**src/rtl/syn_current_integrator.sv**
```systemverilog
// Synaptic current integrator feeding one LIF neuron.
// Each presynaptic input has a programmable weight. Spikes that arrive during a
// timestep are latched, and their weights are summed once per timestep. Before
// that sum is added, isyn is reduced by a shift-based exponential leak.

// Per-input lane: holds one weight and gates it onto the sum when the input fired.
module syn_current_lane #(
  parameter int W_WIDTH  = 8,
  parameter int AW       = 3,
  parameter int LANE_IDX = 0,
  parameter int W_INIT   = 0
) (
  input  logic               clk,
  input  logic               rst_n,
  input  logic               wr_en,
  input  logic [AW-1:0]      wr_addr,
  input  logic [W_WIDTH-1:0] wr_data,
  input  logic               active,
  output logic [W_WIDTH-1:0] contrib
);
  localparam logic [AW-1:0]      MY_ADDR = AW'(LANE_IDX);
  localparam logic [W_WIDTH-1:0] W_RST   = W_WIDTH'(W_INIT);

  logic [W_WIDTH-1:0] weight;

  // Weight register. Writes are not gated by ena. An update in the same cycle
  // sees the old value, because the sum reads the pre-edge register.
  always_ff @(posedge clk or negedge rst_n) begin
    if (!rst_n)                             weight <= W_RST;
    else if (wr_en && (wr_addr == MY_ADDR)) weight <= wr_data;
  end

  assign contrib = active ? weight : '0;
endmodule

module syn_current_integrator #(
  parameter int N_IN        = 8,
  parameter int W_WIDTH     = 8,
  parameter int DECAY_SHIFT = 2,
  parameter int TICK_DIV    = 4,
  parameter int W_INIT      = 0,
  localparam int AW         = (N_IN > 1) ? $clog2(N_IN) : 1
) (
  input  logic               clk,
  input  logic               rst_n,
  input  logic               ena,
  input  logic [N_IN-1:0]    spikes_in,
  input  logic               wr_en,
  input  logic [AW-1:0]      wr_addr,
  input  logic [W_WIDTH-1:0] wr_data,
  output logic [W_WIDTH-1:0] isyn,
  output logic               tick
);
  localparam int CW = (TICK_DIV > 1) ? $clog2(TICK_DIV) : 1;
  localparam int SW = W_WIDTH + AW;
  localparam logic [CW-1:0] TICK_LAST = CW'(TICK_DIV - 1);
  localparam logic [SW:0]   ISYN_MAX  = (SW+1)'({W_WIDTH{1'b1}});

  logic [CW-1:0]                   cnt;
  logic [N_IN-1:0]                 pend;
  logic [N_IN-1:0]                 active;
  logic [N_IN-1:0][W_WIDTH-1:0]    contrib;
  logic                            upd;
  logic [SW-1:0]                   sum;
  logic [W_WIDTH-1:0]              decayed;
  logic [SW:0]                     nxt_wide;
  logic [W_WIDTH-1:0]              isyn_nxt;

  assign upd = ena && (cnt == TICK_LAST);

  // Spikes arriving on the update cycle itself still count in this timestep.
  assign active = pend | spikes_in;

  for (genvar g = 0; g < N_IN; g++) begin : g_lane
    syn_current_lane #(
      .W_WIDTH (W_WIDTH),
      .AW      (AW),
      .LANE_IDX(g),
      .W_INIT  (W_INIT)
    ) u_lane (
      .clk    (clk),
      .rst_n  (rst_n),
      .wr_en  (wr_en),
      .wr_addr(wr_addr),
      .wr_data(wr_data),
      .active (active[g]),
      .contrib(contrib[g])
    );
  end

  // Weighted sum is sized so that all N_IN lanes at full weight cannot wrap.
  always_comb begin
    sum = '0;
    for (int i = 0; i < N_IN; i++) sum = sum + SW'(contrib[i]);
  end

  // Leak first, then add the sum, then clamp to full scale.
  // isyn - (isyn >> k) can never go below zero.
  always_comb begin
    decayed  = isyn - (isyn >> DECAY_SHIFT);
    nxt_wide = (SW+1)'(decayed) + (SW+1)'(sum);
    isyn_nxt = (nxt_wide > ISYN_MAX) ? '1 : nxt_wide[W_WIDTH-1:0];
  end

  // Timestep counter, spike latch, current register and tick pulse.
  // Everything except the weights freezes while ena is low.
  always_ff @(posedge clk or negedge rst_n) begin
    if (!rst_n) begin
      cnt  <= '0;
      pend <= '0;
      isyn <= '0;
      tick <= 1'b0;
    end else begin
      tick <= upd;
      if (upd) begin
        cnt  <= '0;
        pend <= '0;
        isyn <= isyn_nxt;
      end else if (ena) begin
        cnt  <= cnt + CW'(1);
        pend <= pend | spikes_in;
      end
    end
  end
endmodule

```
**config.mk**
```make
export PLATFORM = asap7
export DESIGN_NAME = syn_current_integrator
export DESIGN_NICKNAME = d
export VERILOG_FILES = /design/src/rtl/syn_current_integrator.sv
export SDC_FILE = /design/constraint.sdc
export NUM_CORES = 1
export LEC_CHECK = 0
export BUFFER_PORTS_ARGS = -buffer_cell BUFx2_ASAP7_75t_R
export CORE_MARGIN = 3
export CORE_UTILIZATION = 50
export CORNER = BC
export CTS_CLUSTER_DIAMETER = 5
export DETAILED_ROUTE_END_ITERATION = 8
export PLACE_DENSITY_LB_ADDON = 0.25
export SLEW_MARGIN = 15
export SYNTH_ARGS = -nofsm -noshare
export SYNTH_HDL_FRONTEND = slang
export SYNTH_HIERARCHICAL = 1
export SYNTH_MINIMUM_KEEP_SIZE = 0
export SYNTH_SLANG_ARGS = --single-unit
```
**constraint.sdc**
```tcl
# times in ps, capacitances in fF
create_clock -name clk -period 790 [get_ports clk]
set_input_delay 118.5 -clock clk [delete_from_list [all_inputs] [get_ports clk]]
set_output_delay 118.5 -clock clk [all_outputs]
set_load 5 [all_outputs]
```
# Word level (Yosys, flattened, before mapping)
# Cells that the tools add are included.
# Widths: inputs -> output; s select.
dict set report word_totals {
  register_bits 83
  input_bits 23
  out_inout_bits 9
  wordCells 56
}
dict set report classes {
  addsub 10
  magnitude_cmp 1
  n_eq_ne 8
  mux 13
  bitwise 1
  n_reduce_logical 11
}
# operator count
set op_table {}
lappend op_table {{$mux 8} 11}
lappend op_table {{$add 11x8->11} 4}
lappend op_table {{$add 8x11->12} 1}
lappend op_table {{$eq 3x3->1 const B} 4}
lappend op_table {{$gt 12x8->1 const B} 1}
lappend op_table {{$add 10x8->11} 1}
lappend op_table {{$add 9x8->10} 1}
lappend op_table {{$add 8x8->9} 1}
lappend op_table {{$logic_and 1x1->1} 9}
lappend op_table {{$or 8x8->8} 1}
lappend op_table {{$sub 8x6->8} 1}
lappend op_table {{$eq 3x2->1 const B} 2}
lappend op_table {{$mux 2} 2}
lappend op_table {{$eq 3x1->1 const B} 1}
lappend op_table {{$logic_not 3->1} 1}
lappend op_table {{$add 2x1->2 const B} 1}
lappend op_table {{$eq 2x2->1 const B} 1}
lappend op_table {{$reduce_bool 2->1} 1}

# Depth between registers and ports, before layout
# Gate-level depths: netlist (run 1).
dict set report depth {
  ltp_word 12
  ltp_mapped 23
}

# By module
# The synthesis (run 1) kept the hierarchy.
# mod instances cells_per_inst area_per_inst_um2 seq_area_each_um2
set modules_own_cells {}
lappend modules_own_cells {syn_current_integrator 1 318 40.139 7.203}
lappend modules_own_cells {{syn_current_lane at g_lane[1].u_lane ...} 3 45 6.488 3.033}
lappend modules_own_cells {{syn_current_lane at g_lane[3].u_lane ...} 3 47 6.342 3.033}
lappend modules_own_cells {{syn_current_lane at g_lane[0].u_lane} 1 47 6.328 3.033}
lappend modules_own_cells {{syn_current_lane at g_lane[7].u_lane} 1 44 6.065 3.033}

# Worst setup path after synthesis (run 1)
# OpenSTA, ideal clock, no wires.
dict set report synth_path {
  path_kind {register to register}
  startpoint {reg isyn[2]}
  endpoint {reg isyn[1]}
  setup_ps 14.7
  t_arrival_ps 570.3
  t_required_ps 775.3
  setup_slack_ps 205.0
  path_stages_with_launch 24
  path_cell_list {DFFASRHQNx1 -> BUFx2 -> INVx1 -> AND2x2 -> FAx1 -> INVx1 -> MAJx2 -> MAJx2 -> OR3x1 -> AND3x1 -> AO21x1 -> FAx1 -> FAx1 -> INVx1 -> FAx1 -> INVx1 -> FAx1 -> XOR2x2 -> AND2x2 -> AO31x2 -> AO221x1 -> OA21x2 -> BUFx6f -> OA31x2}
}
dict set report synth_via {
  elab_chain_cells 4
}
# item line_no
set synth_rtl {}
lappend synth_rtl {{from (decl)} 51} ;# output logic [W_WIDTH-1:0] isyn,
lappend synth_rtl {{from (signal assigned)} 118} ;# isyn <= isyn_nxt;
lappend synth_rtl {{$sub 8x6->8 (*)} 100} ;# decayed = isyn - (isyn >> DECAY_SHIFT);
lappend synth_rtl {{$add 8x11->12 (*)} 101} ;# nxt_wide = (SW+1)'(decayed) + (SW+1)'(sum);
lappend synth_rtl {{$gt 12x8->1} 102} ;# isyn_nxt = (nxt_wide > ISYN_MAX) ? '1 : nxt_wide[W_WIDTH-1:0];
lappend synth_rtl {{$mux 8 (*)} 102}
# Mark *: on every way between the ends. The rest lies on a longest branch, timed or not.
# A chain may end at the register's enable or synchronous reset.

# Worst setup path after layout (run 1)
dict set report layout_path {
  startpoint {reg isyn[2]}
  endpoint {reg isyn[5]}
}
# Same word-level chain as after synthesis.

==> results.json, run 1 <==
{
  "outcome": "finished, final reports clean",
  "synthAdderAreaFrac_pct": 12.8,
  "cts-root-buf": "BUFx4",
  "drc": 0,
  "cts-resized-gates": 0,
  "grt_max_degree": 61,
  "cts_setup_buffers": 0,
  "cts_htree_levels": 3,
  "nNetsFinal": 859,
  "critPathTopFamily": "adder cells",
  "synth_flop_cell": "DFFASRHQNx1",
  "cap_violations": 0,
  "antenna_cells": 0,
  "clock_skew_ps": 4.29,
  "ctsHoldBuffers": 0,
  "cpPeakStageDelay_ps": 73,
  "worstPathArrival_ps": 653,
  "gp_congestion": 0.592,
  "cp-start-kind": "flip-flop",
  "ant_nets": 0,
  "grt_pass1_vias": 5799,
  "synth-compound-area-share_pct": 15.0,
  "setup_tns_ps": 0,
  "max-slew-margin-rel_pct": 37.3,
  "path_class": "flip-flop to flip-flop",
  "hpwl_um": 1440,
  "num-fill-cells": 956,
  "synthCells": 685,
  "finish.utilization_pct": 55.7,
  "path_max_fanout": 8,
  "via_count": 6035,
  "end_kind": "flip-flop",
  "grt_overflow_total": 0,
  "fin_hold_ws_ps": 49.4,
  "crit_path_frequent_cell": "FAx1",
  "die_x_um": 19.5,
  "yosys_warnings": 40,
  "rows": 49,
  "regArea_um2": 31.5,
  "path_buf_inv": 4,
  "yosysSeqAreaShare_pct": 34.6,
  "hold_viol_final": 0,
  "syn-mean-instance-area_um2": 0.133,
  "die_h_um": 19.5,
  "clk_pin_slew_ps": 20,
  "port_buffers": 31,
  "multi_input_comb_area_um2": 48.9,
  "dieArea_um2": 380,
  "min_period_ps": 618,
  "wl_um": 1900,
  "synth-seq-cells": 83,
  "pin_count": 32,
  "track_usage_pct": 6.19,
  "syn_area_um2": 91.0,
  "yosysUniqueCellTypes": 44,
  "wl_per_cell_um": 2.15,
  "firstDrtPassIters": 4,
  "slew_viol_final": 0,
  "setup_violations": 0,
  "rsz0062_at_grt": "false",
  "critPathSlowestCell": "FAx1",
  "max_freq_ghz": 1.62,
  "clockBufferDepth": 2,
  "syn_to_final_growth_pct": 8.76,
  "clk_latency_ps": 50,
  "vias_per_cell": 6.82,
  "hp-class": "flip-flop to flip-flop",
  "grt_pass1_wl_um": 3060,
  "postSynth.asyncResetShare_pct": 100,
  "synth_simple_gate_area_share_pct": 21.6,
  "drt_iter0_drc": 248,
  "start_util_pct": 51.2,
  "core_um2": 178,
  "layout-drive-gt1-share_pct": 35.8,
  "synth_xor_area_share_pct": 4.23,
  "cts_tree": "built",
  "fin_crit_sh_pct": 78.2,
  "worst_pin_slew_ps": 201,
  "design_area_um2": 99.0,
  "cts_inserted_buffers": 9,
  "path_cells": "INVx1 -> AND2x2 -> FAx1 -> INVx1 -> MAJx2 -> MAJx2 -> OR3x1 -> AND3x1 -> AO21x1 -> FAx1 -> FAx1 -> INVx1 -> FAx1 -> INVx1 -> FAx1 -> OA211x2 -> AOI21x1 -> AO21x1 -> AO21x1 -> OA31x2",
  "postPlaceCellArea_um2": 97.1,
  "cp.required_ps": 825,
  "synth_comb_area_leader": "simple AND/OR/NAND/NOR gates",
  "numClockSinks": 83
}
-- sequential cells by signal (all words and copies together) (netlist names) --
name                  count
pend                      8
tick                      1
isyn                      8
g_lane.u_lane/weight     64
cnt                       2
-- worst paths after layout --
kind	slack, ps	start	depth (start not counted)	end
min in group asynchronous	75	rst_n	1	g_lane[7].u_lane/weight[2]$_DFFE_PN0P_
worst min-delay path	49	g_lane[0].u_lane/weight[4]$_DFFE_PN0P_	2	g_lane[0].u_lane/weight[4]$_DFFE_PN0P_
worst max register to register	172	isyn[2]$_DFFE_PN0P_	20	isyn[5]$_DFFE_PN0P_
worst min register to register	49	g_lane[0].u_lane/weight[4]$_DFFE_PN0P_	2	g_lane[0].u_lane/weight[4]$_DFFE_PN0P_
worst max-delay path	172	isyn[2]$_DFFE_PN0P_	20	isyn[5]$_DFFE_PN0P_
max in group asynchronous	611	rst_n	2	pend[0]$_DFFE_PN0P_
-- cells in the mapped netlist, types with 2 or more instances --
library cell	count	share of area [%]
MAJx2	5	0.72
INVx3	4	0.32
INVx2	2	0.13
AOI21x1	4	0.51
INVx1	170	8.2
BUFx3	6	0.58
FAx1	54	12
OR4x1	2	0.22
OAI21x1	8	1.0
XOR2x2	10	1.8
AO21x2	50	5.6
AO221x1	2	0.32
XNOR2x2	14	2.5
OR4x2	3	0.38
AO32x1	2	0.26
OA21x2	21	2.4
AND4x2	25	3.2
BUFx6f	8	1.3
NOR2x2	3	0.48
OA22x2	3	0.48
NOR2x1	22	2.1
NAND3x2	3	0.96
BUFx2	5	0.40
AO21x1	13	1.2
DFFASRHQNx1	83	35
AND3x1	2	0.19
OR2x2	2	0.19
OR5x1	8	1.0
NAND2x1	19	1.8
AND2x2	74	7.1
OA31x2	8	1.9
AO22x1	2	0.29
AND5x1	24	3.1
OA211x2	3	0.38
TIEHIx1	9	0.43
OR3x1	4	0.38
-- cells in the final DEF (no fill, tap or decap), drive strengths merged, types with 19 or more instances in the layout --
master and count:
OA21 21, AND2 74, AO21 63, INV 182
TIEHI 83, NOR2 25, NAND2 19, BUF 42
DFFASRHQN 83, AND4 26, AND5 24, FA 54
-- cell type report --
class	instances	area share (%)
timing repair buffer	32	2.37
multi-input combinational	396	49.4
inverter	177	8.07
clock inverter	6	0.766
tie	83	3.67
tap	98	2.89
sequential	83	31.8
clock buffer	10	1.10
-- worst reg2reg max path, stage by stage, from the launching register on --
cell and delay, ps:
DFFASRHQNx1 68, INVx1 14, AND2x2 19, FAx1 21
INVx1 13, MAJx2 23, MAJx2 23, OR3x1 21
AND3x1 13, AO21x1 18, FAx1 48, FAx1 39
INVx1 14, FAx1 30, INVx1 16, FAx1 73
OA211x2 51, AOI21x1 16, AO21x1 18, AO21x1 35
OA31x2 31
-- per-stage QoR --
step,instances,setup slack [ps]
after floorplan,759,205
after global placement,869,169
after detailed placement,869,159
after CTS,885,170
after global routing,885,142
final,885,172
-- logic make-up (layout without fill, tap and decap cells) --
kind of cell	after synthesis	count (layout)
compound gates	119	119
flops	83	83
xor+xnor	24	24
fa+ha+maj	59	59
buf+inv	197	225
simple gates	194	194
other cells	9	83
-- metal layers --
layer / vias to the layer above / GRT usage (%) / wire (um)
M4: 39 / 1.71 / 198
M7: - / 0 / 0
M2: 3462 / 13.8 / 662
M3: 360 / 12.5 / 973
M1: 2174 / - / -
M5: 0 / 1.98 / 66
M6: 0 / 0 / 0
Power of run 1 is not shown: default switching activity piles up to over one toggle a cycle in this logic, so the estimate is an artifact.
==> run 2, diff against run 1 <==
- clock period: 790 -> 590 ps (I/O delays scaled with it)
==> results.json, run 2 (synthesized netlist as in run 1, its figures left out) <==
{
  "outcome": "finished, final reports clean",
  "start_util_pct": 51.2,
  "grt_max_degree": 58,
  "gp_congestion": 0.599,
  "numClockSinks": 83,
  "vias_per_cell": 6.87,
  "dieArea_um2": 380,
  "grt_overflow_total": 0,
  "worst_pin_slew_ps": 175,
  "hp-class": "flip-flop to flip-flop",
  "grt_pass1_vias": 5868,
  "slew_viol_final": 0,
  "port_buffers": 31,
  "ant_nets": 0,
  "via_count": 6161,
  "finish.utilization_pct": 56.2,
  "worstPathArrival_ps": 607,
  "nNetsFinal": 872,
  "stdcell_count": 897,
  "cp-start-kind": "flip-flop",
  "clk_latency_ps": 49,
  "clockBufferDepth": 2,
  "cts_inserted_buffers": 9,
  "ctsHoldBuffers": 0,
  "clk_pin_slew_ps": 19,
  "path_max_fanout": 8,
  "dp.cells": 874,
  "rows": 49,
  "max_freq_ghz": 1.75,
  "hpwl_um": 1470,
  "cap_violations": 0,
  "cts-root-buf": "BUFx4",
  "regMostFlops": "g_lane.u_lane/weight",
  "die_h_um": 19.5,
  "fin_crit_sh_pct": 96.9,
  "setup_violations": 0,
  "firstDrtPassIters": 4,
  "core_um2": 178,
  "min_period_ps": 571,
  "grt_pass1_wl_um": 3040,
  "track_usage_pct": 6.14,
  "cp.required_ps": 625,
  "final_cell_mix": "INVx1 (170), DFFASRHQNx1 (83), TIEHIx1 (83)",
  "end_kind": "flip-flop",
  "cts_tree": "built",
  "die_x_um": 19.5,
  "largest_reg_flops": 64,
  "pin_count": 32,
  "top_regs": "g_lane.u_lane/weight: 64 flops, isyn: 8 flops, pend: 8 flops",
  "antenna_cells": 0,
  "layout-drive-gt1-share_pct": 37.0,
  "drt_iter0_drc": 206,
  "wl_um": 1900,
  "drc": 0,
  "path_class": "flip-flop to flip-flop",
  "final_common_cell": "INVx1",
  "max-slew-margin-rel_pct": 45.2,
  "cts_htree_levels": 3,
  "clock_skew_ps": 2.79,
  "hold_viol_final": 0,
  "wl_per_cell_um": 2.12,
  "syn_to_final_growth_pct": 9.77
}
-- run 2: changes by cell type in the layout (fill, tap and decap cells not counted), sizes merged --
cell	delta
CKINVDC	-1
BUF	+15
INV	-2
-- run 2: final timing paths --
check | from | to | slack (ps) | cells past startpoint
max | isyn[2]$_DFFE_PN0P_ | isyn[4]$_DFFE_PN0P_ | 19 | 21
min | g_lane[0].u_lane/weight[0]$_DFFE_PN0P_ | g_lane[0].u_lane/weight[0]$_DFFE_PN0P_ | 49 | 2
max reg2reg | isyn[2]$_DFFE_PN0P_ | isyn[4]$_DFFE_PN0P_ | 19 | 21
min reg2reg | g_lane[0].u_lane/weight[0]$_DFFE_PN0P_ | g_lane[0].u_lane/weight[0]$_DFFE_PN0P_ | 49 | 2
max in group asynchronous | rst_n | pend[7]$_DFFE_PN0P_ | 428 | 2
min in group asynchronous | rst_n | g_lane[7].u_lane/weight[3]$_DFFE_PN0P_ | 58 | 1
-- run 2: area by class of cell --
class / count / area [um^2]
Tap cell: 98 / 2.86
Fill cell: 954 / 78.0
Multi-Input combinational cell: 396 / 48.9
Sequential cell: 83 / 31.5
Inverter: 177 / 7.99
Clock inverter: 3 / 0.262
Timing Repair Buffer: 45 / 3.48
Clock buffer: 12 / 1.34
Tie cell: 83 / 3.63
-- run 2: critical path, stage by stage (launching register included) --
cell and delay, ps:
DFFASRHQNx1 45, INVx1 9, AND2x2 18, FAx1 20
INVx1 11, MAJx2 20, MAJx2 21, OR3x1 21
AND3x1 12, AO21x2 20, FAx1 53, FAx1 39
INVx1 16, FAx1 29, INVx1 14, FAx1 64
XOR2x2 35, AND2x2 16, AO31x2 19, AO221x1 18
OA21x2 29, OA31x2 25
-- run 2: through the flow --
step	worst slack [ps]	TNS [ps]	area [um^2]	hold slack, ps
global route	-1.48	-6.77	99.9	50.2
floorplan	4.97	0	94.3	47.8
CTS	7.53	0	99.3	48.8
global placement	3.47	0	97.6	49.0
finish	18.5	0	99.9	49.0
detailed placement	-3.27	-18.3	97.6	48.8
-- run 2: layer usage --
layer | track usage, % | wire (um) | share of wire [%] | vias up
M7 | 0 | 0 | 0 | -
M6 | 0 | 0 | 0 | 0
M5 | 2.29 | 84 | 4.4 | 0
M4 | 1.53 | 193 | 10 | 61
M3 | 12.2 | 962 | 51 | 398
M2 | 13.9 | 662 | 35 | 3502
M1 | - | - | - | 2200
-- run 2: repair_timing --
action	in CTS	in global routing
setup buffers	1	7
endpoints found under the setup margin	4	8
pin swaps	0	19
gates resized for setup	0	2
Power of run 2 is left out for the same reason.
